Note: the PDK is modified. The flow below ran on ASAP7 with modified .lib files, in which the cells' delays, pin capacitances and power were randomly rescaled. The results are therefore not those of the original ASAP7. The other PDK files (.lef, .gds, wire RC) are unchanged.

===== config.mk =====
export PLATFORM = asap7
export DESIGN_NAME = dmem_arbiter_flat
export DESIGN_NICKNAME = d
export VERILOG_FILES = /design/src/rtl/dmem_arbiter_if.sv /design/src/rtl/dmem_arbiter.sv /design/src/flat_wrapper.sv
export SDC_FILE = /design/constraint.sdc
export NUM_CORES = 1
export LEC_CHECK = 0
export BUFFER_PORTS_ARGS = -buffer_cell BUFx2_ASAP7_75t_R
export CELL_PAD_IN_SITES_DETAIL_PLACEMENT = 0
export CELL_PAD_IN_SITES_GLOBAL_PLACEMENT = 1
export CORE_ASPECT_RATIO = 2
export CORE_MARGIN = 2
export CORE_UTILIZATION = 40
export CORNER = WC
export CTS_CLUSTER_DIAMETER = 10
export DETAILED_ROUTE_END_ITERATION = 10
export PLACE_DENSITY_LB_ADDON = 0.1
export SETUP_SLACK_MARGIN = 20.0
export SYNTH_ARGS = -nofsm -noshare
export SYNTH_HDL_FRONTEND = slang
export SYNTH_SLANG_ARGS = --single-unit
export WC_NLDM_LIB_FILES = /design/modified/asap7sc7p5t_AO_RVT_SS_nldm_211120.lib /design/modified/asap7sc7p5t_INVBUF_RVT_SS_nldm_220122.lib /design/modified/asap7sc7p5t_OA_RVT_SS_nldm_211120.lib /design/modified/asap7sc7p5t_SIMPLE_RVT_SS_nldm_211120.lib /design/modified/asap7sc7p5t_SEQ_RVT_SS_nldm_220123.lib

===== constraint.sdc =====
# times in ps, capacitances in fF
create_clock -name clock -period 760 [get_ports clock]
set_input_delay 0 -clock clock [delete_from_list [all_inputs] [get_ports clock]]
set_output_delay 0 -clock clock [all_outputs]
set_load 5 [all_outputs]

===== src/rtl/dmem_arbiter_if.sv =====
// Bundle of the CPU, loader and memory-side signals around the data-memory arbiter.
// The slave modport is the arbiter's view; master is the surrounding system's view.
interface dmem_arbiter_if #(
  parameter int unsigned ADDR_W = 14,
  parameter int unsigned DATA_W = 32
) ();
  logic              cpu_req;
  logic              cpu_we;
  logic [ADDR_W-1:0] cpu_addr;
  logic [DATA_W-1:0] cpu_wdata;
  logic              cpu_ack;
  logic [DATA_W-1:0] cpu_rdata;
  logic              cpu_stall;

  logic              ld_req;
  logic              ld_we;
  logic [ADDR_W-1:0] ld_addr;
  logic [DATA_W-1:0] ld_wdata;
  logic              ld_lock;
  logic              ld_ack;
  logic [DATA_W-1:0] ld_rdata;

  logic              mem_en;
  logic              mem_we;
  logic [ADDR_W-1:0] mem_addr;
  logic [DATA_W-1:0] mem_wdata;
  logic [DATA_W-1:0] mem_rdata;

  logic              busy;

  modport slave (
    input  cpu_req, cpu_we, cpu_addr, cpu_wdata,
    input  ld_req, ld_we, ld_addr, ld_wdata, ld_lock,
    input  mem_rdata,
    output cpu_ack, cpu_rdata, cpu_stall,
    output ld_ack, ld_rdata,
    output mem_en, mem_we, mem_addr, mem_wdata,
    output busy
  );

  modport master (
    output cpu_req, cpu_we, cpu_addr, cpu_wdata,
    output ld_req, ld_we, ld_addr, ld_wdata, ld_lock,
    output mem_rdata,
    input  cpu_ack, cpu_rdata, cpu_stall,
    input  ld_ack, ld_rdata,
    input  mem_en, mem_we, mem_addr, mem_wdata,
    input  busy
  );
endinterface


===== src/rtl/dmem_arbiter.sv =====
// Round-robin arbiter sharing the single-port data memory between the CPU and the UART loader.
// Every access runs IDLE -> ISSUE -> WAIT (RD_LAT cycles) -> DONE with registered outputs.
module dmem_arbiter #(
  parameter int unsigned ADDR_W = 14,
  parameter int unsigned DATA_W = 32,
  parameter int unsigned RD_LAT = 1
) (
  input logic           clock,
  input logic           reset,
  dmem_arbiter_if.slave bus
);

  localparam int unsigned CntW = $clog2(RD_LAT + 1);

  typedef enum logic [1:0] {StIdle, StIssue, StWait, StDone} state_e;

  state_e            state_q;
  logic              last_gnt_q;  // 1 = loader
  logic              gnt_q;       // 1 = loader
  logic              we_q;
  logic [ADDR_W-1:0] addr_q;
  logic [DATA_W-1:0] wdata_q;
  logic [DATA_W-1:0] rd_q;
  logic [CntW-1:0]   cnt_q;
  logic              mem_en_q;
  logic              mem_we_q;
  logic              cpu_ack_q;
  logic              ld_ack_q;

  logic cpu_elig;
  logic ld_elig;
  logic pick_ld;

  assign cpu_elig = bus.cpu_req & ~bus.ld_lock;
  assign ld_elig  = bus.ld_req;
  // On a tie the loader wins only if the CPU was served last.
  assign pick_ld  = ld_elig & (~cpu_elig | ~last_gnt_q);

  always_ff @(posedge clock or negedge reset) begin
    if (!reset) begin
      state_q    <= StIdle;
      last_gnt_q <= 1'b1;
      gnt_q      <= 1'b0;
      we_q       <= 1'b0;
      addr_q     <= '0;
      wdata_q    <= '0;
      rd_q       <= '0;
      cnt_q      <= '0;
      mem_en_q   <= 1'b0;
      mem_we_q   <= 1'b0;
      cpu_ack_q  <= 1'b0;
      ld_ack_q   <= 1'b0;
    end else begin
      unique case (state_q)
        StIdle: begin
          if (cpu_elig || ld_elig) begin
            gnt_q      <= pick_ld;
            last_gnt_q <= pick_ld;
            we_q       <= pick_ld ? bus.ld_we    : bus.cpu_we;
            addr_q     <= pick_ld ? bus.ld_addr  : bus.cpu_addr;
            wdata_q    <= pick_ld ? bus.ld_wdata : bus.cpu_wdata;
            mem_en_q   <= 1'b1;
            mem_we_q   <= pick_ld ? bus.ld_we    : bus.cpu_we;
            state_q    <= StIssue;
          end
        end
        StIssue: begin
          mem_en_q <= 1'b0;
          mem_we_q <= 1'b0;
          cnt_q    <= CntW'(RD_LAT);
          state_q  <= StWait;
        end
        StWait: begin
          cnt_q <= cnt_q - CntW'(1);
          if (cnt_q == CntW'(1)) begin
            if (!we_q) begin
              rd_q <= bus.mem_rdata;
            end
            cpu_ack_q <= ~gnt_q;
            ld_ack_q  <= gnt_q;
            state_q   <= StDone;
          end
        end
        StDone: begin
          cpu_ack_q <= 1'b0;
          ld_ack_q  <= 1'b0;
          state_q   <= StIdle;
        end
        default: state_q <= StIdle;
      endcase
    end
  end

  assign bus.cpu_ack   = cpu_ack_q;
  assign bus.ld_ack    = ld_ack_q;
  assign bus.cpu_rdata = rd_q;
  assign bus.ld_rdata  = rd_q;
  assign bus.mem_en    = mem_en_q;
  assign bus.mem_we    = mem_we_q;
  assign bus.mem_addr  = addr_q;
  assign bus.mem_wdata = wdata_q;
  assign bus.busy      = (state_q != StIdle);
  assign bus.cpu_stall = bus.cpu_req & ~cpu_ack_q;

endmodule


===== src/flat_wrapper.sv =====
// flat-port wrapper written by rule: the top's interface ports become plain ports
module dmem_arbiter_flat 
#(
  parameter int unsigned ADDR_W = 14,
  parameter int unsigned DATA_W = 32,
  parameter int unsigned RD_LAT = 1
)
  (clock, reset, bus_cpu_req, bus_cpu_we, bus_cpu_addr, bus_cpu_wdata, bus_ld_req, bus_ld_we, bus_ld_addr, bus_ld_wdata, bus_ld_lock, bus_mem_rdata, bus_cpu_ack, bus_cpu_rdata, bus_cpu_stall, bus_ld_ack, bus_ld_rdata, bus_mem_en, bus_mem_we, bus_mem_addr, bus_mem_wdata, bus_busy);
  dmem_arbiter_if #(.ADDR_W(ADDR_W), .DATA_W(DATA_W)) bus_i ();
  input logic clock;
  input logic reset;
  input wire logic [$bits(bus_i.cpu_req)-1:0] bus_cpu_req;
  input wire logic [$bits(bus_i.cpu_we)-1:0] bus_cpu_we;
  input wire logic [$bits(bus_i.cpu_addr)-1:0] bus_cpu_addr;
  input wire logic [$bits(bus_i.cpu_wdata)-1:0] bus_cpu_wdata;
  input wire logic [$bits(bus_i.ld_req)-1:0] bus_ld_req;
  input wire logic [$bits(bus_i.ld_we)-1:0] bus_ld_we;
  input wire logic [$bits(bus_i.ld_addr)-1:0] bus_ld_addr;
  input wire logic [$bits(bus_i.ld_wdata)-1:0] bus_ld_wdata;
  input wire logic [$bits(bus_i.ld_lock)-1:0] bus_ld_lock;
  input wire logic [$bits(bus_i.mem_rdata)-1:0] bus_mem_rdata;
  output wire logic [$bits(bus_i.cpu_ack)-1:0] bus_cpu_ack;
  output wire logic [$bits(bus_i.cpu_rdata)-1:0] bus_cpu_rdata;
  output wire logic [$bits(bus_i.cpu_stall)-1:0] bus_cpu_stall;
  output wire logic [$bits(bus_i.ld_ack)-1:0] bus_ld_ack;
  output wire logic [$bits(bus_i.ld_rdata)-1:0] bus_ld_rdata;
  output wire logic [$bits(bus_i.mem_en)-1:0] bus_mem_en;
  output wire logic [$bits(bus_i.mem_we)-1:0] bus_mem_we;
  output wire logic [$bits(bus_i.mem_addr)-1:0] bus_mem_addr;
  output wire logic [$bits(bus_i.mem_wdata)-1:0] bus_mem_wdata;
  output wire logic [$bits(bus_i.busy)-1:0] bus_busy;
  assign bus_i.cpu_req = bus_cpu_req;
  assign bus_i.cpu_we = bus_cpu_we;
  assign bus_i.cpu_addr = bus_cpu_addr;
  assign bus_i.cpu_wdata = bus_cpu_wdata;
  assign bus_i.ld_req = bus_ld_req;
  assign bus_i.ld_we = bus_ld_we;
  assign bus_i.ld_addr = bus_ld_addr;
  assign bus_i.ld_wdata = bus_ld_wdata;
  assign bus_i.ld_lock = bus_ld_lock;
  assign bus_i.mem_rdata = bus_mem_rdata;
  assign bus_cpu_ack = bus_i.cpu_ack;
  assign bus_cpu_rdata = bus_i.cpu_rdata;
  assign bus_cpu_stall = bus_i.cpu_stall;
  assign bus_ld_ack = bus_i.ld_ack;
  assign bus_ld_rdata = bus_i.ld_rdata;
  assign bus_mem_en = bus_i.mem_en;
  assign bus_mem_we = bus_i.mem_we;
  assign bus_mem_addr = bus_i.mem_addr;
  assign bus_mem_wdata = bus_i.mem_wdata;
  assign bus_busy = bus_i.busy;
  dmem_arbiter #(.ADDR_W(ADDR_W), .DATA_W(DATA_W), .RD_LAT(RD_LAT)) u_core (.clock(clock), .reset(reset), .bus(bus_i));
endmodule

===== asap7_excerpts/config.mk =====
# From asap7/config.mk (excerpt)
# The design's config.mk overrides what is set with ?=.
export DONT_USE_CELLS          = *x1p*_ASAP7* *xp*_ASAP7*
export DONT_USE_CELLS          += SDF* ICG*
export IO_PLACER_H             ?= M4
export IO_PLACER_V             ?= M5
export PLACE_DENSITY ?= 0.60
export MIN_ROUTING_LAYER       ?= M2
export MIN_CLK_ROUTING_LAYER   ?= M4
export MAX_ROUTING_LAYER       ?= M7

===== asap7_excerpts/tech.lef =====
# From asap7/lef/asap7_tech_1x_201209.lef (excerpt)
LAYER M1
  TYPE ROUTING ;
  DIRECTION VERTICAL ;
  PITCH 0.036 ;
  WIDTH 0.018 ;
END M1
LAYER M2
  TYPE ROUTING ;
  DIRECTION HORIZONTAL ;
  WIDTH 0.018 ;
  PITCH 0.045 0.036 ;
END M2
LAYER M3
  TYPE ROUTING ;
  DIRECTION VERTICAL ;
  PITCH 0.036 ;
  WIDTH 0.018 ;
END M3
LAYER M4
  TYPE ROUTING ;
  DIRECTION HORIZONTAL ;
  PITCH 0.048 ;
  WIDTH 0.024 ;
END M4
LAYER M5
  TYPE ROUTING ;
  DIRECTION VERTICAL ;
  PITCH 0.048 ;
  WIDTH 0.024 ;
END M5
LAYER M6
  TYPE ROUTING ;
  DIRECTION HORIZONTAL ;
  PITCH 0.064 ;
  WIDTH 0.032 ;
END M6
LAYER M7
  TYPE ROUTING ;
  DIRECTION VERTICAL ;
  PITCH 0.064 ;
  WIDTH 0.032 ;
  TYPE ROUTING ;
  DIRECTION VERTICAL ;
END M7
# From asap7/lef/asap7sc7p5t_28_R_1x_220121a.lef (excerpt)
SITE asap7sc7p5t
  CLASS CORE ;
  SIZE 0.054 BY 0.270 ;
END asap7sc7p5t

===== asap7_excerpts/setRC.tcl =====
# From asap7/setRC.tcl (excerpt)
# Resistance in kohm and capacitance in fF, per um of wire. Final timing uses extracted values instead.
set_layer_rc -layer M2 -resistance 4.62311E-02 -capacitance 1.84542E-01
set_layer_rc -layer M3 -resistance 3.63251E-02 -capacitance 1.53955E-01
set_layer_rc -layer M4 -resistance 2.03083E-02 -capacitance 1.89434E-01
set_layer_rc -layer M5 -resistance 1.93005E-02 -capacitance 1.71593E-01
set_layer_rc -layer M6 -resistance 1.18619E-02 -capacitance 1.76146E-01
set_layer_rc -layer M7 -resistance 1.25311E-02 -capacitance 1.47030E-01
set_wire_rc -signal -resistance 3.23151E-02 -capacitance 1.73323E-01
set_wire_rc -clock -resistance 5.13971E-02 -capacitance 1.44549E-01

===== asap7_excerpts/modified/cells.lib =====
/* Modified .lib (not the original ASAP7 values) */
/* An excerpt, not the whole library; the values are the modified ones that the flow read. Cells:
   for some kinds of gate, the type with the most total area after synthesis (run 1). It also covers
   part of the worst setup path after synthesis (run 1). Delay tables are given for some arcs of
   that path, cut to the rows and columns near its slews and loads. Where several tables fit an
   arc's edges, the slowest sets its delay; tables that set no delay on this path are left out. The
   other tables are samples, cut to their first index points. Units and nominal conditions, the same
   in each file, are given once. Everything else is left out. */
/* /design/modified/asap7sc7p5t_AO_RVT_SS_nldm_211120.lib (modified) */
library (asap7sc7p5t_AO_RVT_SS_nldm_211120) {
  delay_model : table_lookup;
  capacitive_load_unit (1,ff);
  leakage_power_unit : "1pW";
  time_unit : "1ps";
  voltage_unit : "1V";
  nom_voltage : 0.63;
  lu_table_template (delay_template_7x7_x1) {
    variable_1 : input_net_transition;
    variable_2 : total_output_net_capacitance;
  }
  power_lut_template (power_template_7x7_x1) {
    variable_1 : input_transition_time;
    variable_2 : total_output_net_capacitance;
  }
  cell (AOI22x1_ASAP7_75t_R) {
    area : 0.1458;
    leakage_power () {
      value : 1619.09;
    }
    pin (Y) {
      direction : output;
      function : "(!A1 * !B1) + (!A1 * !B2) + (!A2 * !B1) + (!A2 * !B2)";
      timing () {
        related_pin : "B2";
        timing_sense : negative_unate;
        timing_type : combinational;
        when : "(!A1 * A2 * B1)";
        cell_rise (delay_template_7x7_x1) {
          index_1 ("20, 40");
          index_2 ("0.72, 1.44");
          values ( \
            "16.1012, 19.683", \
            "19.302, 23.2635" \
          );
        }
      }
      internal_power () {
        related_pin : "B2";
        when : "(!A1 * !A2 * B1)";
        rise_power (power_template_7x7_x1) {
          index_1 ("5, 10");
          index_2 ("0.72, 1.44");
          values ( \
            "0.571244, 0.574985", \
            "0.563333, 0.568307" \
          );
        }
      }
    }
    pin (A1) {
      direction : input;
      capacitance : 0.958026;
      rise_capacitance : 0.958026;
      fall_capacitance : 0.94533;
    }
    pin (A2) {
      direction : input;
      capacitance : 1.08843;
      rise_capacitance : 1.08843;
      fall_capacitance : 1.08799;
    }
    pin (B1) {
      direction : input;
      capacitance : 0.874094;
      rise_capacitance : 0.874094;
      fall_capacitance : 0.871302;
    }
    pin (B2) {
      direction : input;
      capacitance : 1.0072;
      rise_capacitance : 0.997878;
      fall_capacitance : 1.0072;
    }
  }
}
/* /design/modified/asap7sc7p5t_INVBUF_RVT_SS_nldm_220122.lib (modified) */
library (asap7sc7p5t_INVBUF_RVT_SS_nldm_211120) {
  lu_table_template (delay_template_7x7_x1) {
    variable_1 : input_net_transition;
    variable_2 : total_output_net_capacitance;
  }
  power_lut_template (power_template_7x7_x1) {
    variable_1 : input_transition_time;
    variable_2 : total_output_net_capacitance;
  }
  cell (BUFx12f_ASAP7_75t_R) {
    area : 0.26244;
    pin (Y) {
      direction : output;
      function : "A";
      timing () {
        related_pin : "A";
        timing_sense : positive_unate;
        timing_type : combinational;
        cell_fall (delay_template_7x7_x1) {
          index_1 ("10, 20, 40");
          index_2 ("5.76, 11.52, 23.04");
          values ( \
            "27.5385, 31.2865, 37.6232", \
            "31.384, 35.1433, 41.4112", \
            "38.7776, 42.6232, 48.9309" \
          );
        }
      }
    }
    pin (A) {
      direction : input;
      capacitance : 2.82853;
      rise_capacitance : 2.82853;
      fall_capacitance : 2.82727;
    }
  }
  cell (BUFx2_ASAP7_75t_R) {
    area : 0.0729;
    leakage_power () {
      value : 1338.99;
    }
    pin (Y) {
      direction : output;
      function : "A";
    }
    pin (A) {
      direction : input;
      capacitance : 0.65845;
      rise_capacitance : 0.65845;
      fall_capacitance : 0.658288;
    }
  }
  cell (BUFx6f_ASAP7_75t_R) {
    area : 0.1458;
    pin (Y) {
      direction : output;
      function : "A";
      timing () {
        related_pin : "A";
        timing_sense : positive_unate;
        timing_type : combinational;
        cell_fall (delay_template_7x7_x1) {
          index_1 ("20, 40, 80");
          index_2 ("5.76, 11.52");
          values ( \
            "34.7679, 40.8651", \
            "42.2239, 48.2892", \
            "53.443, 59.8702" \
          );
        }
      }
    }
    pin (A) {
      direction : input;
      capacitance : 1.45501;
      rise_capacitance : 1.45501;
      fall_capacitance : 1.45343;
    }
  }
  cell (INVx1_ASAP7_75t_R) {
    area : 0.04374;
    leakage_power () {
      value : 558.655;
    }
    pin (Y) {
      direction : output;
      function : "!A";
      timing () {
        related_pin : "A";
        timing_sense : negative_unate;
        timing_type : combinational;
        cell_rise (delay_template_7x7_x1) {
          index_1 ("5, 10, 20");
          index_2 ("0.72, 1.44, 2.88");
          values ( \
            "10.7309, 15.7932, 25.789", \
            "12.6419, 17.7391, 27.7464", \
            "16.4268, 21.6311, 31.6608" \
          );
        }
      }
      internal_power () {
        related_pin : "A";
        rise_power (power_template_7x7_x1) {
          index_1 ("5, 10, 20");
          index_2 ("0.72, 1.44");
          values ( \
            "0.168746, 0.171351", \
            "0.163922, 0.167635", \
            "0.158395, 0.160962" \
          );
        }
      }
    }
    pin (A) {
      direction : input;
      capacitance : 0.787122;
      rise_capacitance : 0.787122;
      fall_capacitance : 0.786232;
    }
  }
}
/* /design/modified/asap7sc7p5t_OA_RVT_SS_nldm_211120.lib (modified) */
library (asap7sc7p5t_OA_RVT_SS_nldm_211120) {
  lu_table_template (delay_template_7x7_x1) {
    variable_1 : input_net_transition;
    variable_2 : total_output_net_capacitance;
  }
  cell (OA211x2_ASAP7_75t_R) {
    area : 0.11664;
    leakage_power () {
      value : 1481.52;
    }
    pin (Y) {
      direction : output;
      function : "(A1 * B * C) + (A2 * B * C)";
      timing () {
        related_pin : "C";
        timing_sense : positive_unate;
        timing_type : combinational;
        when : "(A1 * A2 * B)";
        cell_fall (delay_template_7x7_x1) {
          index_1 ("5, 10, 20, 40");
          index_2 ("1.44, 2.88");
          values ( \
            "76.3245, 85.0384", \
            "78.5071, 87.1758", \
            "83.153, 91.8361", \
            "93.3965, 102.031" \
          );
        }
      }
    }
    pin (A1) {
      direction : input;
      capacitance : 0.524921;
      rise_capacitance : 0.522063;
      fall_capacitance : 0.524921;
    }
    pin (A2) {
      direction : input;
      capacitance : 0.558427;
      rise_capacitance : 0.558427;
      fall_capacitance : 0.557905;
    }
    pin (B) {
      direction : input;
      capacitance : 0.423333;
      rise_capacitance : 0.423333;
      fall_capacitance : 0.417525;
    }
    pin (C) {
      direction : input;
      capacitance : 0.435181;
      rise_capacitance : 0.435181;
      fall_capacitance : 0.427192;
    }
  }
}
/* /design/modified/asap7sc7p5t_SIMPLE_RVT_SS_nldm_211120.lib (modified) */
library (asap7sc7p5t_SIMPLE_RVT_SS_nldm_211120) {
  lu_table_template (delay_template_7x7_x1) {
    variable_1 : input_net_transition;
    variable_2 : total_output_net_capacitance;
  }
  cell (AND2x2_ASAP7_75t_R) {
    area : 0.08748;
    leakage_power () {
      value : 1468;
    }
    pin (Y) {
      direction : output;
      function : "(A * B)";
    }
    pin (A) {
      direction : input;
      capacitance : 0.57727;
      rise_capacitance : 0.57727;
      fall_capacitance : 0.563929;
    }
    pin (B) {
      direction : input;
      capacitance : 0.632601;
      rise_capacitance : 0.631956;
      fall_capacitance : 0.632601;
    }
  }
  cell (AND2x4_ASAP7_75t_R) {
    area : 0.1458;
    pin (Y) {
      direction : output;
      function : "(A * B)";
      timing () {
        related_pin : "A";
        timing_sense : positive_unate;
        timing_type : combinational;
        cell_fall (delay_template_7x7_x1) {
          index_1 ("10, 20, 40");
          index_2 ("5.76, 11.52, 23.04");
          values ( \
            "38.0867, 46.7352, 62.5703", \
            "41.9433, 50.5977, 66.4453", \
            "49.9104, 58.54, 74.4148" \
          );
        }
      }
    }
    pin (A) {
      direction : input;
      capacitance : 1.22913;
      rise_capacitance : 1.22913;
      fall_capacitance : 1.20391;
    }
    pin (B) {
      direction : input;
      capacitance : 1.18019;
      rise_capacitance : 1.17949;
      fall_capacitance : 1.18019;
    }
  }
  cell (NAND2x1_ASAP7_75t_R) {
    area : 0.08748;
    leakage_power () {
      value : 622.139;
    }
    pin (Y) {
      direction : output;
      function : "(!A) + (!B)";
      timing () {
        related_pin : "A";
        timing_sense : negative_unate;
        timing_type : combinational;
        cell_rise (delay_template_7x7_x1) {
          index_1 ("5, 10, 20");
          index_2 ("0.72, 1.44, 2.88");
          values ( \
            "14.6433, 19.2865, 28.3773", \
            "16.2518, 20.9348, 30.0633", \
            "19.7125, 24.3672, 33.4959" \
          );
        }
      }
    }
    pin (A) {
      direction : input;
      capacitance : 0.989642;
      rise_capacitance : 0.989642;
      fall_capacitance : 0.954889;
    }
    pin (B) {
      direction : input;
      capacitance : 0.989155;
      rise_capacitance : 0.989057;
      fall_capacitance : 0.989155;
    }
  }
  cell (NOR2x1_ASAP7_75t_R) {
    area : 0.08748;
    leakage_power () {
      value : 1041.45;
    }
    pin (Y) {
      direction : output;
      function : "(!A * !B)";
      timing () {
        related_pin : "A";
        timing_sense : negative_unate;
        timing_type : combinational;
        cell_rise (delay_template_7x7_x1) {
          index_1 ("5, 10, 20");
          index_2 ("0.72, 1.44");
          values ( \
            "12.2713, 16.3634", \
            "13.7076, 17.83", \
            "16.1939, 20.3472" \
          );
        }
      }
    }
    pin (A) {
      direction : input;
      capacitance : 1.10944;
      rise_capacitance : 1.07745;
      fall_capacitance : 1.10944;
    }
    pin (B) {
      direction : input;
      capacitance : 1.12767;
      rise_capacitance : 1.12767;
      fall_capacitance : 1.12564;
    }
  }
  cell (OR3x1_ASAP7_75t_R) {
    area : 0.08748;
    leakage_power () {
      value : 745.079;
    }
    pin (Y) {
      direction : output;
      function : "(A) + (B) + (C)";
      timing () {
        related_pin : "A";
        timing_sense : positive_unate;
        timing_type : combinational;
        cell_rise (delay_template_7x7_x1) {
          index_1 ("5, 10");
          index_2 ("0.72, 1.44");
          values ( \
            "16.3632, 20.5085", \
            "17.8466, 22.0124" \
          );
        }
      }
    }
    pin (A) {
      direction : input;
      capacitance : 0.746883;
      rise_capacitance : 0.746883;
      fall_capacitance : 0.745877;
    }
    pin (B) {
      direction : input;
      capacitance : 0.694828;
      rise_capacitance : 0.68586;
      fall_capacitance : 0.694828;
    }
    pin (C) {
      direction : input;
      capacitance : 0.695537;
      rise_capacitance : 0.683386;
      fall_capacitance : 0.695537;
    }
  }
  cell (TIEHIx1_ASAP7_75t_R) {
    area : 0.04374;
    leakage_power () {
      value : 1.15109;
    }
    pin (H) {
      direction : output;
      function : "1";
    }
  }
  cell (XOR2x2_ASAP7_75t_R) {
    area : 0.16038;
    leakage_power () {
      value : 3291.53;
    }
    pin (Y) {
      direction : output;
      function : "(A * !B) + (!A * B)";
      timing () {
        related_pin : "A";
        timing_sense : positive_unate;
        timing_type : combinational;
        when : "!B";
        cell_rise (delay_template_7x7_x1) {
          index_1 ("5, 10");
          index_2 ("1.44, 2.88");
          values ( \
            "27.5371, 32.6269", \
            "28.7513, 33.8303" \
          );
        }
      }
    }
    pin (A) {
      direction : input;
      capacitance : 1.16921;
      rise_capacitance : 1.08124;
      fall_capacitance : 1.16921;
    }
    pin (B) {
      direction : input;
      capacitance : 1.2436;
      rise_capacitance : 1.2436;
      fall_capacitance : 1.23255;
    }
  }
}
/* /design/modified/asap7sc7p5t_SEQ_RVT_SS_nldm_220123.lib (modified) */
library (asap7sc7p5t_SEQ_RVT_SS_nldm_220123) {
  lu_table_template (delay_template_7x7) {
    variable_1 : input_net_transition;
    variable_2 : total_output_net_capacitance;
  }
  power_lut_template (passive_power_template_7x1) {
    variable_1 : input_transition_time;
  }
  cell (DFFASRHQNx1_ASAP7_75t_R) {
    area : 0.37908;
    leakage_power () {
      value : 2642.9;
    }
    pin (QN) {
      direction : output;
      function : "IQN";
      timing () {
        related_pin : "CLK";
        timing_sense : non_unate;
        timing_type : rising_edge;
        cell_fall (delay_template_7x7) {
          index_1 ("5, 10");
          index_2 ("0.72, 1.44, 2.88");
          values ( \
            "60.259, 67.2738, 77.9205", \
            "61.6331, 68.6637, 79.3125" \
          );
        }
      }
    }
    pin (CLK) {
      direction : input;
      capacitance : 0.420963;
      rise_capacitance : 0.420963;
      fall_capacitance : 0.420394;
      internal_power () {
        when : "(!D * !RESETN * !SETN * !QN)";
        rise_power (passive_power_template_7x1) {
          index_1 ("5, 10");
          values ( \
            "0.316279, 0.313937" \
          );
        }
      }
    }
    pin (D) {
      direction : input;
      capacitance : 0.511977;
      rise_capacitance : 0.511977;
      fall_capacitance : 0.506042;
    }
    pin (RESETN) {
      direction : input;
      capacitance : 0.682904;
      rise_capacitance : 0.682904;
      fall_capacitance : 0.680034;
    }
    pin (SETN) {
      direction : input;
      capacitance : 0.995618;
      rise_capacitance : 0.995618;
      fall_capacitance : 0.995123;
    }
    ff (IQN,IQNN) {
      clear : "!SETN";
      clocked_on : "CLK";
      next_state : "!D";
      preset : "!RESETN";
    }
  }
}

The following results are with the modified .lib, not the original.
Yosys cells after proc, flatten, opt, wreduce, memory -nomap -nowiden
Cells that the tools add are included.
Word-level totals
  register bits after elaboration: 88
  input port bits: 131
Cells by class
  add/sub/neg operators: 1
  equality and inequality tests: 5
  muxes and demuxes: 15
  bitwise operators: 10
  reduce and logical (&&, ||, !) cells: 11
Operators with widths (count)
  two-way mux 32 bit: 1
  two-way mux 14 bit: 1
  one-hot mux 1 bit (2 select lines): 5
  one-hot mux 2 bit (4 select lines): 1
  AND reduction 2 bit: 4
  nonzero test 2 bit: 4
  inverter 1 bit: 6
  two-way mux 1 bit: 5
  == test 2 bit (second input constant): 2
  two-way mux 2 bit: 2
  inequality test 2 x 1 -> 1 bit (second input constant): 2
  AND 1 bit: 3
  AND reduction 3 bit: 1
  == test 2 x 1 -> 1 bit (second input constant): 1
  logical NOT 2 bit: 1
  logical OR 1 bit: 1
  bitwise OR 1 bit: 1
  subtractor 1 bit (second input constant): 1

Depth between registers and ports, before layout
Gate-level depths: netlist (run 1).
  word-level depth: 8
  mapped depth: 7

Worst setup path before layout (run 1)
Ideal clock, no wire load.
  path kind: register -> register
  start point: register u_core.state_q[1]
  end point: register u_core.wdata_q[10] (netlist: u_core.bus.mem_wdata[10])
  arrival time: 310.3 ps
  data required time: 732.6 ps
  path slack: 422.3 ps
  stages on the path, launching flop included: 7
  path buffers: 3
  cell sequence: DFFASRHQNx1 -> BUFx6f -> AND2x4 -> BUFx12f -> BUFx12f -> OA211x2 -> AOI22x1
On the way
  longest elaborated chain between the ends: 2
Ends and longest elaborated chain
  start, declared: RTL line dmem_arbiter.sv:17  | state_e state_q;
  start signal, assigned: RTL line dmem_arbiter.sv:41  | state_q <= StIdle;
  start signal, assigned: RTL line dmem_arbiter.sv:64  | state_q <= StIssue;
  start signal, assigned: RTL line dmem_arbiter.sv:71  | state_q <= StWait;
  logical NOT 2 bit: RTL line dmem_arbiter.sv:54  | unique case (state_q)
  AND reduction 2 bit (no source line)
  end signal, assigned: RTL line dmem_arbiter.sv:61  | wdata_q <= pick_ld ? bus.ld_wdata : bus.cpu_wdata;
  end, declared: RTL line dmem_arbiter.sv:22  | logic [DATA_W-1:0] wdata_q;
No other way between the ends.
A chain may end at the register's enable or synchronous reset.

Worst setup path in the final report (run 1)
  start point: register u_core.state_q[1]
  end point: register u_core.wdata_q[31] (netlist: u_core.bus.mem_wdata[31])
Same word-level chain as after synthesis.

Use of the excerpt's cells after synthesis (run 1)
Cells by type
  DFFASRHQNx1: count 88, total area 33.359 µm²
  AOI22x1: count 46, total area 6.707 µm²
  INVx1: count 138, total area 6.036 µm²
  OA211x2: count 46, total area 5.365 µm²
  NAND2x1: count 48, total area 4.199 µm²
  BUFx2: count 54, total area 3.937 µm²
  NOR2x1: count 32, total area 2.799 µm²
  BUFx6f: count 6, total area 0.875 µm²
  BUFx12f: count 2, total area 0.525 µm²
  AND2x2: count 3, total area 0.262 µm²
  XOR2x2: count 1, total area 0.160 µm²
  AND2x4: count 1, total area 0.146 µm²
  OR3x1: count 1, total area 0.087 µm²
  TIEHIx1: count 1, total area 0.044 µm²
  types not in the excerpt (12): count 59, total area 5.774 µm²
  all cells: count 526, total area 70.276 µm²

Cell delays on the worst setup path before layout (run 1)
Ideal clock, no wire load.
Start of the path
  path kind: register -> register
  launch clock arrival: 0.0 ps
Arc by arc
  DFFASRHQNx1: pins CLK -> QN, edge in and out rise -> fall, input slew 0.0 ps, fanout 1, output load 1.45 fF, cell delay 66.0 ps, output arrival 66.0 ps
  BUFx6f: pins A -> Y, edge in and out fall -> fall, input slew 33.7 ps, fanout 9, output load 8.70 fF, cell delay 43.0 ps, output arrival 109.0 ps
  AND2x4: pins A -> Y, edge in and out fall -> fall, input slew 23.9 ps, fanout 5, output load 6.65 fF, cell delay 44.9 ps, output arrival 153.8 ps
  BUFx12f: pins A -> Y, edge in and out fall -> fall, input slew 26.3 ps, fanout 10, output load 6.67 fF, cell delay 34.3 ps, output arrival 188.1 ps
  BUFx12f: pins A -> Y, edge in and out fall -> fall, input slew 14.9 ps, fanout 10, output load 4.27 fF, cell delay 28.5 ps, output arrival 216.6 ps
  OA211x2: pins C -> Y, edge in and out fall -> fall, input slew 12.4 ps, fanout 1, output load 1.01 fF, cell delay 77.0 ps, output arrival 293.6 ps
  AOI22x1: pins B2 -> Y, edge in and out fall -> rise, input slew 30.8 ps, fanout 1, output load 0.51 fF, cell delay 16.7 ps, output arrival 310.3 ps
At the end point
  arrival time: 310.3 ps
  data required time: 732.6 ps
  path slack: 422.3 ps

The following results are with the modified .lib, not the original.
==> impl_metrics.csv, run 1 <==
group,metric,value,unit
route,wire_per_inst,1.75,µm
cts,root_buffer,"BUFx4_ASAP7_75t_R",
final_layout,final_cell_mix,"BUFx2_ASAP7_75t_R, INVx1_ASAP7_75t_R, DFFASRHQNx1_ASAP7_75t_R, TIEHIx1_ASAP7_75t_R, NAND2x1_ASAP7_75t_R",
global_route,global_route_wire_length_before_repair,3.17,mm
placement,place.port_buffers,246,
route,detail_route.drc_violations,0,
route,vias,6861,
final_layout,final_common_cell,"BUFx2_ASAP7_75t_R",
sta,maxClockFrequency,1750,MHz
global_route,vias_in_the_first_global_route,6078,
synth,synth.avg_cell_area,0.134,µm²
synth,ys_seq_elements,88,
synth,synth-seq-area-share,47.5,%
floorplan,ioPinCount,247,
sta,timing.hold.ws,3.20,ps
route,antenna_violating_nets_post_route,0,
route,initialDrtViolationCount,163,
sta,maxSlewHeadroom,19.8,%
power_and_ir_drop,p_total,1.06,mW
setup_path,critical_path.slowest_cell,"BUFx5_ASAP7_75t_R",
route,route.layer.m2.wl,723,µm
sta,finalCritPeriodShare,75.2,%
placement,dpl.cell_count,928,
sta,rsz0062_at_grt,"false",
global_route,globalRouteOverflowTotal,0,
route,wl_m3,1.08,mm
synth,synth_cell_types,26,
placement,gp_routability_congestion,0.552,
route,firstDrtPassIters,3,
final_layout,n_fill_cell,944,
synth,mappedNetlistArea,70.3,µm²
synth,netlist_top_cells_area,"DFFASRHQNx1_ASAP7_75t_R, AOI22x1_ASAP7_75t_R, INVx1_ASAP7_75t_R, OA211x2_ASAP7_75t_R, NAND2x1_ASAP7_75t_R",
final_layout,final-seq-area,33.4,µm²
setup_path,crit_path_max_fanout,50,
cts,clock_latency,108,ps
setup_path,worstSetupEndpointType,"register",
run_status,outcome,"completed",
sta,worst_max_slew_pin_slew,257,ps
cts,numClockSinks,88,
power_and_ir_drop,leakagePower,768,nW
cts,path_clk_slew,42,ps
sta,setup_viol_count_final,0,
sta,final-max-slew-violation-count,0,
cts,number_of_hold_repair_buffers_added_at_the_cts_stage,192,
setup_path,crit_required,862,ps
route,top_layer,"M5",
power_and_ir_drop,p_per_area,9140,nW/µm²
floorplan,core,171,µm²
global_route,grt_use_total,8.09,%
cts,cts_tree,"done",
power_and_ir_drop,worst_ir_drop_vdd,0.00316,V
final_layout,drive_above_1_share,57.2,%
final_layout,layout.nets,1263,
cts,cts-buffers-inserted,9,
sta,clock-skew-final,9.23,ps
floorplan,initial_standard_cell_utilization_of_the_core,41.2,%
setup_path,startpoint_type,"register",
min_path,hold_path_class,"input pin to register",
final_layout,syn_to_final_growth,64.7,%
floorplan,dieArea,304,µm²
setup_path,critPathArrivalTime,673,ps
placement,dp_hpwl,1.60,mm
route,dr_wl_m4,291,µm
cts,clock_path_buffers,2,
final_layout,area_of_combinational_cells_with_multiple_inputs,24.6,µm²
final_layout,antenna_cells_inserted,0,
setup_path,criticalPathCategory,"register to register",
setup_path,critical_path.cell_chain,"AND2x4 > NAND2x2 > BUFx5 > AOI22x1 > BUFx2",
final_layout,finalNonFillerCells,1272,
synth,synthesis.yosys.warnings,1,
sta,timing.final.crit_period,572,ps
floorplan,die_x,13.4,µm
synth,fraction_of_post_synthesis_cell_area_in_the_top_cell_type_by_area,47.5,%
floorplan,floorplan.rows,68,
route,drt_via_density,5.39,
synth,postSynthCellCount,526,
cts,postCtsSetupBuffers,0,
synth,yosys.area.top_type,"DFFASRHQNx1_ASAP7_75t_R",
cts,cts.htree.levels,3,
sta,timing.final.hold_violations,0,
cts,cts_resized,0,
route,routed_wirelength,2.22,mm
global_route,grt_start_max_net_pins,65,
floorplan,dieHeight,22.7,µm
setup_path,worst_path_largest_cell_delay,129,ps
job,max_cap_viol_count,0,
sta,total_negative_setup_slack,0,ps
## logic make-up (layout without fill, tap and decap cells)
kind of cell	after synthesis	in the layout	synth area share, %
buffers and inverters	209	732	17.4
AO/OA/AOI/OAI	139	139	23.6
flip-flops	88	88	47.5
AND/OR/NAND/NOR	88	88	11.2
other	1	88	0.0622
XOR/XNOR	1	1	0.228
## synthesized netlist by cell type (all sizes together)
cell,number
INV,138
DFFASRHQN,88
BUF,71
NAND2,49
AOI22,46
OA211,46
AO21,36
NOR2,33
AO32,5
AND2,4
OA21,3
AND3,1
AO22,1
AO31,1
OAI21,1
OR3,1
TIEHI,1
XOR2,1
## layout make-up
| type | count | share of cell area, % |
|---|---|---|
| repair buffers | 579 | 36.8 |
| flip-flops and latches | 88 | 28.8 |
| multi-input cells | 228 | 21.3 |
| inverters | 138 | 5.22 |
| well taps | 136 | 3.43 |
| tie cells | 88 | 3.33 |
| clock buffers | 11 | 0.958 |
| clock inverters | 4 | 0.176 |
## worst paths after layout
path,end,startpoint,depth (start not counted),slack [ps]
max,u_core.bus.mem_wdata[31],u_core.state_q[1],5,188
min,u_core.bus.mem_wdata[29],bus_ld_wdata[29],5,3
max reg2reg,u_core.bus.mem_wdata[31],u_core.state_q[1],5,188
min reg2reg,u_core.bus.cpu_ack,u_core.gnt_q,1,78
max in group asynchronous,u_core.bus.mem_wdata[12],reset,4,648
min in group asynchronous,u_core.bus.cpu_rdata[26],reset,4,7
## worst max-delay path, delay by kind of cell, from the launching register on
family | cells | cell delay [ps]
compound gates | 1 | 28
flops | 1 | 118
simple gates | 2 | 224
buf+inv | 2 | 167
## per-layer routing
layer  vias to the layer above  global-route usage [%]
M7                           -                       0
M5                           0                    3.39
M1                        2739                       -
M2                        3550                    15.1
M6                           0                       0
M3                         465                    16.2
M4                         107                    5.01
## stage by stage
step           setup slack [ps]  area, µm²  util [%]
2_1_floorplan               422       74.1         -
3_3_place_gp                248       90.3      53.0
3_5_place_dp                240       90.3      53.0
4_1_cts                     200        106      61.9
5_1_grt                     173        116      67.9
6_report                    188        116      67.9
## sequential cells by signal, summed over array words and instances, names as in the netlist, 2 cells and up
signal	count
u_core.bus.cpu_rdata	32
u_core.bus.mem_addr	14
u_core.bus.mem_wdata	32
u_core.state_q	2
## where the power goes
part,internal [mW],switching (mW)
Clock,0.0363,0.0344
Sequential,0.284,0.0484
Combinational,0.363,0.289
Total,0.684,0.372
Power figures use the tool's default switching activity.
==> run 2, diff against run 1 <==
ABC_AREA = 1   (was default)
CORE_UTILIZATION = 38   (was 40)
clock period = 550 ps   (was 760 ps; I/O delays follow)
The following results are with the modified .lib, not the original.
==> run 2 against run 1 <==
Clock skew is 1.4 ps lower. Critical endpoint is now u_core.bus.mem_wdata[2]. Cell area is 9.3% higher. First-iteration DRC count is 32% lower. Combinational power is 50% higher. Non-clock buffer count is 83 higher.
==> impl_metrics.csv, run 2 <==
group,metric,value,unit
final_layout,final_cell_mix,"BUFx2_ASAP7_75t_R, AOI21x1_ASAP7_75t_R, INVx1_ASAP7_75t_R",
cts,root_buffer,"BUFx4_ASAP7_75t_R",
placement,gp_routability_congestion,0.571,
power_and_ir_drop,worst_ir_drop_vdd,0.00443,V
run_status,outcome,"completed",
final_layout,antenna_cells_inserted,0,
route,antenna_violating_nets_post_route,0,
cts,cts-buffers-inserted,9,
sta,setup_viol_count_final,0,
sta,maxSlewHeadroom,14.0,%
floorplan,dieHeight,23.8,µm
min_path,hold_path.startpoint,"bus_mem_rdata[29]",
sta,rsz0062_at_grt,"false",
setup_path,crit_path_start,"u_core.state_q[0]",
final_layout,layout.nets,1382,
route,detail_route.drc_violations,0,
synth,synth_flop_cell,"DFFASRHQNx1_ASAP7_75t_R",
cts,cts_resized,0,
cts,clock_path_buffers,2,
power_and_ir_drop,p_per_area,11900,nW/µm²
sta,clock-skew-final,7.86,ps
synth,postSynthCellCount,554,
synth,synth-adder-area-share,0,%
cts,cts.htree.levels,3,
floorplan,dieArea,331,µm²
setup_path,startpoint_type,"register",
route,initialDrtViolationCount,111,
setup_path,worstSetupEndpointType,"register",
sta,total_negative_setup_slack,0,ps
global_route,globalRouteOverflowTotal,0,
route,routed_wirelength,2.40,mm
floorplan,core,191,µm²
synth,synthesis.yosys.warnings,1,
final_layout,utilization,66.2,%
final_layout,syn_to_final_growth,70.0,%
final_layout,drive_above_1_share,54.8,%
floorplan,ioPinCount,247,
sta,finalCritPeriodShare,83.2,%
synth,yosys.area.top_type,"DFFASRHQNx1_ASAP7_75t_R",
power_and_ir_drop,leakagePower,861,nW
route,drt_via_density,5.26,
synth,synthArstFlopShare,100,%
placement,dp_hpwl,1.68,mm
global_route,global_route_wire_length_before_repair,3.42,mm
synth,post_synth_xor_area_fraction,0,%
synth,ys_seq_elements,88,
synth,netlist_top_cells_area,"DFFASRHQNx1_ASAP7_75t_R, AOI21x1_ASAP7_75t_R, INVx1_ASAP7_75t_R, NOR2x1_ASAP7_75t_R, NAND2x1_ASAP7_75t_R",
synth,mappedNetlistArea,74.4,µm²
synth,synth_commonest_cells,"AOI21x1_ASAP7_75t_R, INVx1_ASAP7_75t_R, DFFASRHQNx1_ASAP7_75t_R",
setup_path,crit_required,634,ps
sta,maxClockFrequency,2190,MHz
synth,synthesized_area_fraction_occupied_by_ao_oa_aoi_and_oai_cells,26.4,%
global_route,grt_start_max_net_pins,49,
synth,synth-seq-area-share,44.8,%
sta,worst_max_slew_pin_slew,275,ps
setup_path,criticalPathCategory,"register to register",
sta,final-max-slew-violation-count,0,
global_route,grt_use_total,8.09,%
synth,post-synth-top-count-cell,"AOI21x1_ASAP7_75t_R",
synth,synth.avg_cell_area,0.134,µm²
route,firstDrtPassIters,4,
synth,fraction_of_post_synthesis_cell_area_in_the_top_cell_type_by_area,44.8,%
route,wire_per_inst,1.72,µm
setup_path,critPathArrivalTime,542,ps
cts,path_clk_slew,40,ps
cts,cts_tree,"done",
floorplan,die_x,13.9,µm
floorplan,initial_standard_cell_utilization_of_the_core,38.9,%
sta,timing.final.crit_period,457,ps
synth,synth_cell_types,21,
route,vias,7362,
sta,timing.final.hold_violations,0,
cts,clock_latency,107,ps
synth,main_combinational_cell_family_by_area_after_synthesis,"compound AO/OA/AOI/OAI gates",
placement,place.port_buffers,246,
job,max_cap_viol_count,0,
setup_path,critical_path.reg2reg.startpoint,"u_core.state_q[0]",
final_layout,final_common_cell,"BUFx2_ASAP7_75t_R",
cts,numClockSinks,88,
global_route,vias_in_the_first_global_route,6608,
power_and_ir_drop,p_total,1.51,mW
setup_path,crit_path_max_fanout,23,
synth,simple_gate_share_of_the_synthesized_area,13.2,%
min_path,hold_path_class,"input pin to register",
floorplan,floorplan.rows,72,
## run 2: per-layer routing
layer,GRT usage [%],wire length (µm),share of wire (%),up-vias
M7,0,0,0,-
M6,0,0,0,0
M5,4.66,154,6.4,0
M4,4.33,265,11,117
M3,16.4,1210,50,439
M2,14.4,769,32,3849
M1,-,-,-,2957
## run 2: where the power goes
group          total (mW)  switching [mW]  leakage (nW)  internal, mW
combinational       0.978           0.472           691         0.504
clock               0.108          0.0492          16.3        0.0589
sequential          0.424          0.0325           153         0.391
total                1.51           0.554           861         0.955
## run 2: timing repair
action	CTS	global route
endpoints found under the hold margin	125	113
hold buffers	200	207
setup buffers	0	0
## run 2: final cells by class
class                   instances  area, µm²
well taps                     144       4.20
tie cells                      88       3.85
fillers                      1063       64.6
repair buffers                662       48.7
flip-flops and latches         88       33.4
clock inverters                 2      0.117
inverters                     123       5.44
multi-input cells             279       29.5
clock buffers                  14       1.37
## run 2: kinds of logic after synthesis
group                  after synthesis
AO/OA/AOI/OAI                      170
buffers and inverters              186
flip-flops                          88
other                                1
AND/OR/NAND/NOR                    109
## run 2: worst paths after layout
check / cells after the start / slack, ps / to
setup / recovery: 7 / 93 / u_core.bus.mem_wdata[2]
hold / removal: 6 / 4 / u_core.bus.cpu_rdata[29]
setup reg to reg: 7 / 93 / u_core.bus.mem_wdata[2]
hold reg to reg: 1 / 75 / u_core.bus.cpu_ack
max in group asynchronous: 4 / 483 / u_core.bus.mem_addr[2]
min in group asynchronous: 4 / 5 / u_core.bus.cpu_rdata[28]
## run 2: critical path, stage by stage, from the launching register on
cell                     delay [ps]
DFFASRHQNx1_ASAP7_75t_R         112
NAND2x2_ASAP7_75t_R              42
OR2x2_ASAP7_75t_R                36
BUFx2_ASAP7_75t_R               116
AOI21x1_ASAP7_75t_R              33
BUFx2_ASAP7_75t_R                42
AOI21x1_ASAP7_75t_R              14
BUFx2_ASAP7_75t_R                30
## run 2: through the flow
step	setup slack (ps)	std cells	instance area, µm²	hold WS (ps)
floorplan	216	641	78.2	-32.1
global placement	158	977	95.2	35.1
detailed placement	154	977	95.2	35.7
CTS	92.4	1193	111	-84.1
global route	71.9	1400	126	0.853
finish	92.6	1400	126	3.67
==> run 3, diff against run 2 <==
ABC_AREA = 0   (was 1)
CORE_UTILIZATION = 33   (was 38)
clock period = 410 ps   (was 550 ps; I/O delays follow)
The following results are with the modified .lib, not the original.
==> run 3 against run 2 <==
Total power increased by 24%. Sequential power is 45% higher. Global-route usage decreased by 0.62 points. Largest power group unchanged.
==> impl_metrics.csv, run 3 (same netlist as run 1, synthesis figures left out) <==
group,metric,value,unit
setup_path,crit_path_start,"u_core.last_gnt_q",
global_route,globalRouteOverflowTotal,0,
cts,cts.htree.levels,3,
job,max_cap_viol_count,0,
sta,timing.final.hold_violations,0,
setup_path,critPathArrivalTime,475,ps
final_layout,layout.nets,1317,
power_and_ir_drop,worst_ir_drop_vdd,0.00690,V
cts,path_clk_slew,41,ps
sta,layout_setup_ws,22.4,ps
global_route,grt_use_total,7.47,%
cts,root_buffer,"BUFx4_ASAP7_75t_R",
sta,clock-skew-final,7.78,ps
final_layout,drive_above_1_share,59.1,%
cts,cts-buffers-inserted,9,
final_layout,n_fill_cell,1130,
route,antenna_violating_nets_post_route,0,
route,firstDrtPassIters,4,
power_and_ir_drop,p_per_area,15500,nW/µm²
final_layout,final_common_cell,"BUFx2_ASAP7_75t_R",
final_layout,syn_to_final_growth,71.6,%
floorplan,die_x,14.3,µm
cts,clock_path_buffers,2,
cts,numClockSinks,88,
run_status,outcome,"completed",
cts,clock_latency,110,ps
cts,cts_tree,"done",
floorplan,floorplan.rows,75,
floorplan,core,208,µm²
placement,dp_hpwl,1.70,mm
placement,place.port_buffers,246,
floorplan,initial_standard_cell_utilization_of_the_core,33.8,%
min_path,hold_depth,6,
route,routed_wirelength,2.33,mm
placement,dpl.cell_count,952,
sta,setup_viol_count_final,0,
final_layout,finalNonFillerCells,1340,
route,vias,7079,
setup_path,setup.reg_to_reg.worst_slack,22,ps
sta,maxSlewHeadroom,56.9,%
placement,gp_routability_congestion,0.568,
final_layout,final_cell_mix,"BUFx2_ASAP7_75t_R, INVx1_ASAP7_75t_R, DFFASRHQNx1_ASAP7_75t_R, TIEHIx1_ASAP7_75t_R, NAND2x1_ASAP7_75t_R",
sta,maxClockFrequency,2580,MHz
setup_path,crit_required,497,ps
sta,worst_max_slew_pin_slew,138,ps
route,detail_route.drc_violations,0,
sta,final-max-slew-violation-count,0,
route,initialDrtViolationCount,83,
sta,total_negative_setup_slack,0,ps
global_route,global_route_wire_length_before_repair,3.39,mm
floorplan,dieArea,353,µm²
setup_path,worstSetupEndpointType,"register",
placement,dp_worst_setup_slack,27.7,ps
power_and_ir_drop,leakagePower,813,nW
setup_path,startpoint_type,"register",
global_route,vias_in_the_first_global_route,6308,
sta,timing.final.crit_period,388,ps
setup_path,criticalPathCategory,"register to register",
setup_path,r2r_cells,6,
setup_path,critical_path.reg2reg.startpoint,"u_core.last_gnt_q",
route,wire_per_inst,1.74,µm
sta,rsz0062_at_grt,"false",
min_path,hold_path_class,"input pin to register",
floorplan,ioPinCount,247,
floorplan,dieHeight,24.6,µm
final_layout,antenna_cells_inserted,0,
setup_path,crit_path_max_fanout,40,
route,drt_via_density,5.28,
sta,finalCritPeriodShare,94.5,%
global_route,grt_start_max_net_pins,52,
setup_path,worst_setup_path_endpoint,"u_core.bus.mem_wdata[5]",
setup_path,worstReg2RegEnd,"u_core.bus.mem_wdata[5]",
## run 3: cell types whose count changed in the layout (fill, tap and decap cells not counted), sizes merged, moves of 5 or more
cell / before / now
AO21: 8 / 36
AO32: 0 / 5
AOI21: 160 / 0
AOI22: 0 / 46
BUF: 676 / 643
INV: 125 / 142
NOR2: 52 / 33
OA211: 0 / 46
## run 3: layout make-up
class | instances | area (µm²) | area share, %
timing repair buffer | 632 | 46.8 | 38.8
sequential | 88 | 33.4 | 27.7
multi-input combinational | 229 | 24.8 | 20.6
inverter | 138 | 6.04 | 5.01
tap | 150 | 4.37 | 3.63
tie | 88 | 3.85 | 3.19
clock buffer | 11 | 1.15 | 0.955
clock inverter | 4 | 0.190 | 0.157
## run 3: how the worst min path moves through the flow
stage | from | end | slack (ps)
2_1_floorplan | reset | u_core.last_gnt_q | -32
3_3_place_gp | bus_mem_rdata[4] | u_core.bus.cpu_rdata[4] | 34
3_5_place_dp | bus_mem_rdata[23] | u_core.bus.cpu_rdata[23] | 35
4_1_cts | bus_cpu_addr[4] | u_core.bus.mem_addr[4] | -79
5_1_grt | bus_mem_rdata[1] | u_core.bus.cpu_rdata[1] | -0.6
6_report | bus_cpu_addr[2] | u_core.bus.mem_addr[2] | 7
## run 3: power breakdown
group          switching (mW)  internal (mW)
sequential             0.0853          0.527
clock                  0.0646         0.0699
combinational           0.525          0.594
total                   0.675           1.19
## run 3: layer usage
layer,global-route usage [%],vias up,wire (µm)
M2,14.8,3705,815
M4,4.48,99,304
M5,3.72,0,135
M6,0,0,0
M7,0,-,0
M3,13.9,427,1080
M1,-,2848,-
## run 3: worst max-delay path: stages, from the launching register on
cell                     delay (ps)
DFFASRHQNx1_ASAP7_75t_R          76
INVx1_ASAP7_75t_R                26
AO31x2_ASAP7_75t_R               32
BUFx6f_ASAP7_75t_R               56
OA211x2_ASAP7_75t_R             102
AOI22x1_ASAP7_75t_R              18
BUFx2_ASAP7_75t_R                34
## run 3: stage by stage
step	hold slack (ps)	cell area (µm²)	power (mW)	utilization, %
after global routing	-0.612	121	1.93	58.0
after global placement	34.4	91.7	1.59	44.1
final	7.12	121	1.87	58.0
after detailed placement	34.8	91.7	1.60	44.1
after floorplan	-32.1	74.1	1.39	-
after CTS	-79.2	107	1.81	51.7
## run 3: repair_timing
item / CTS / global route
gates cloned: 1 / 0
setup buffers: 0 / 1
endpoints found under the setup margin: 1 / 26
hold endpoints to repair: 123 / 123
resized for setup: 1 / 3
pin swaps: 1 / 1
hold buffers: 196 / 175
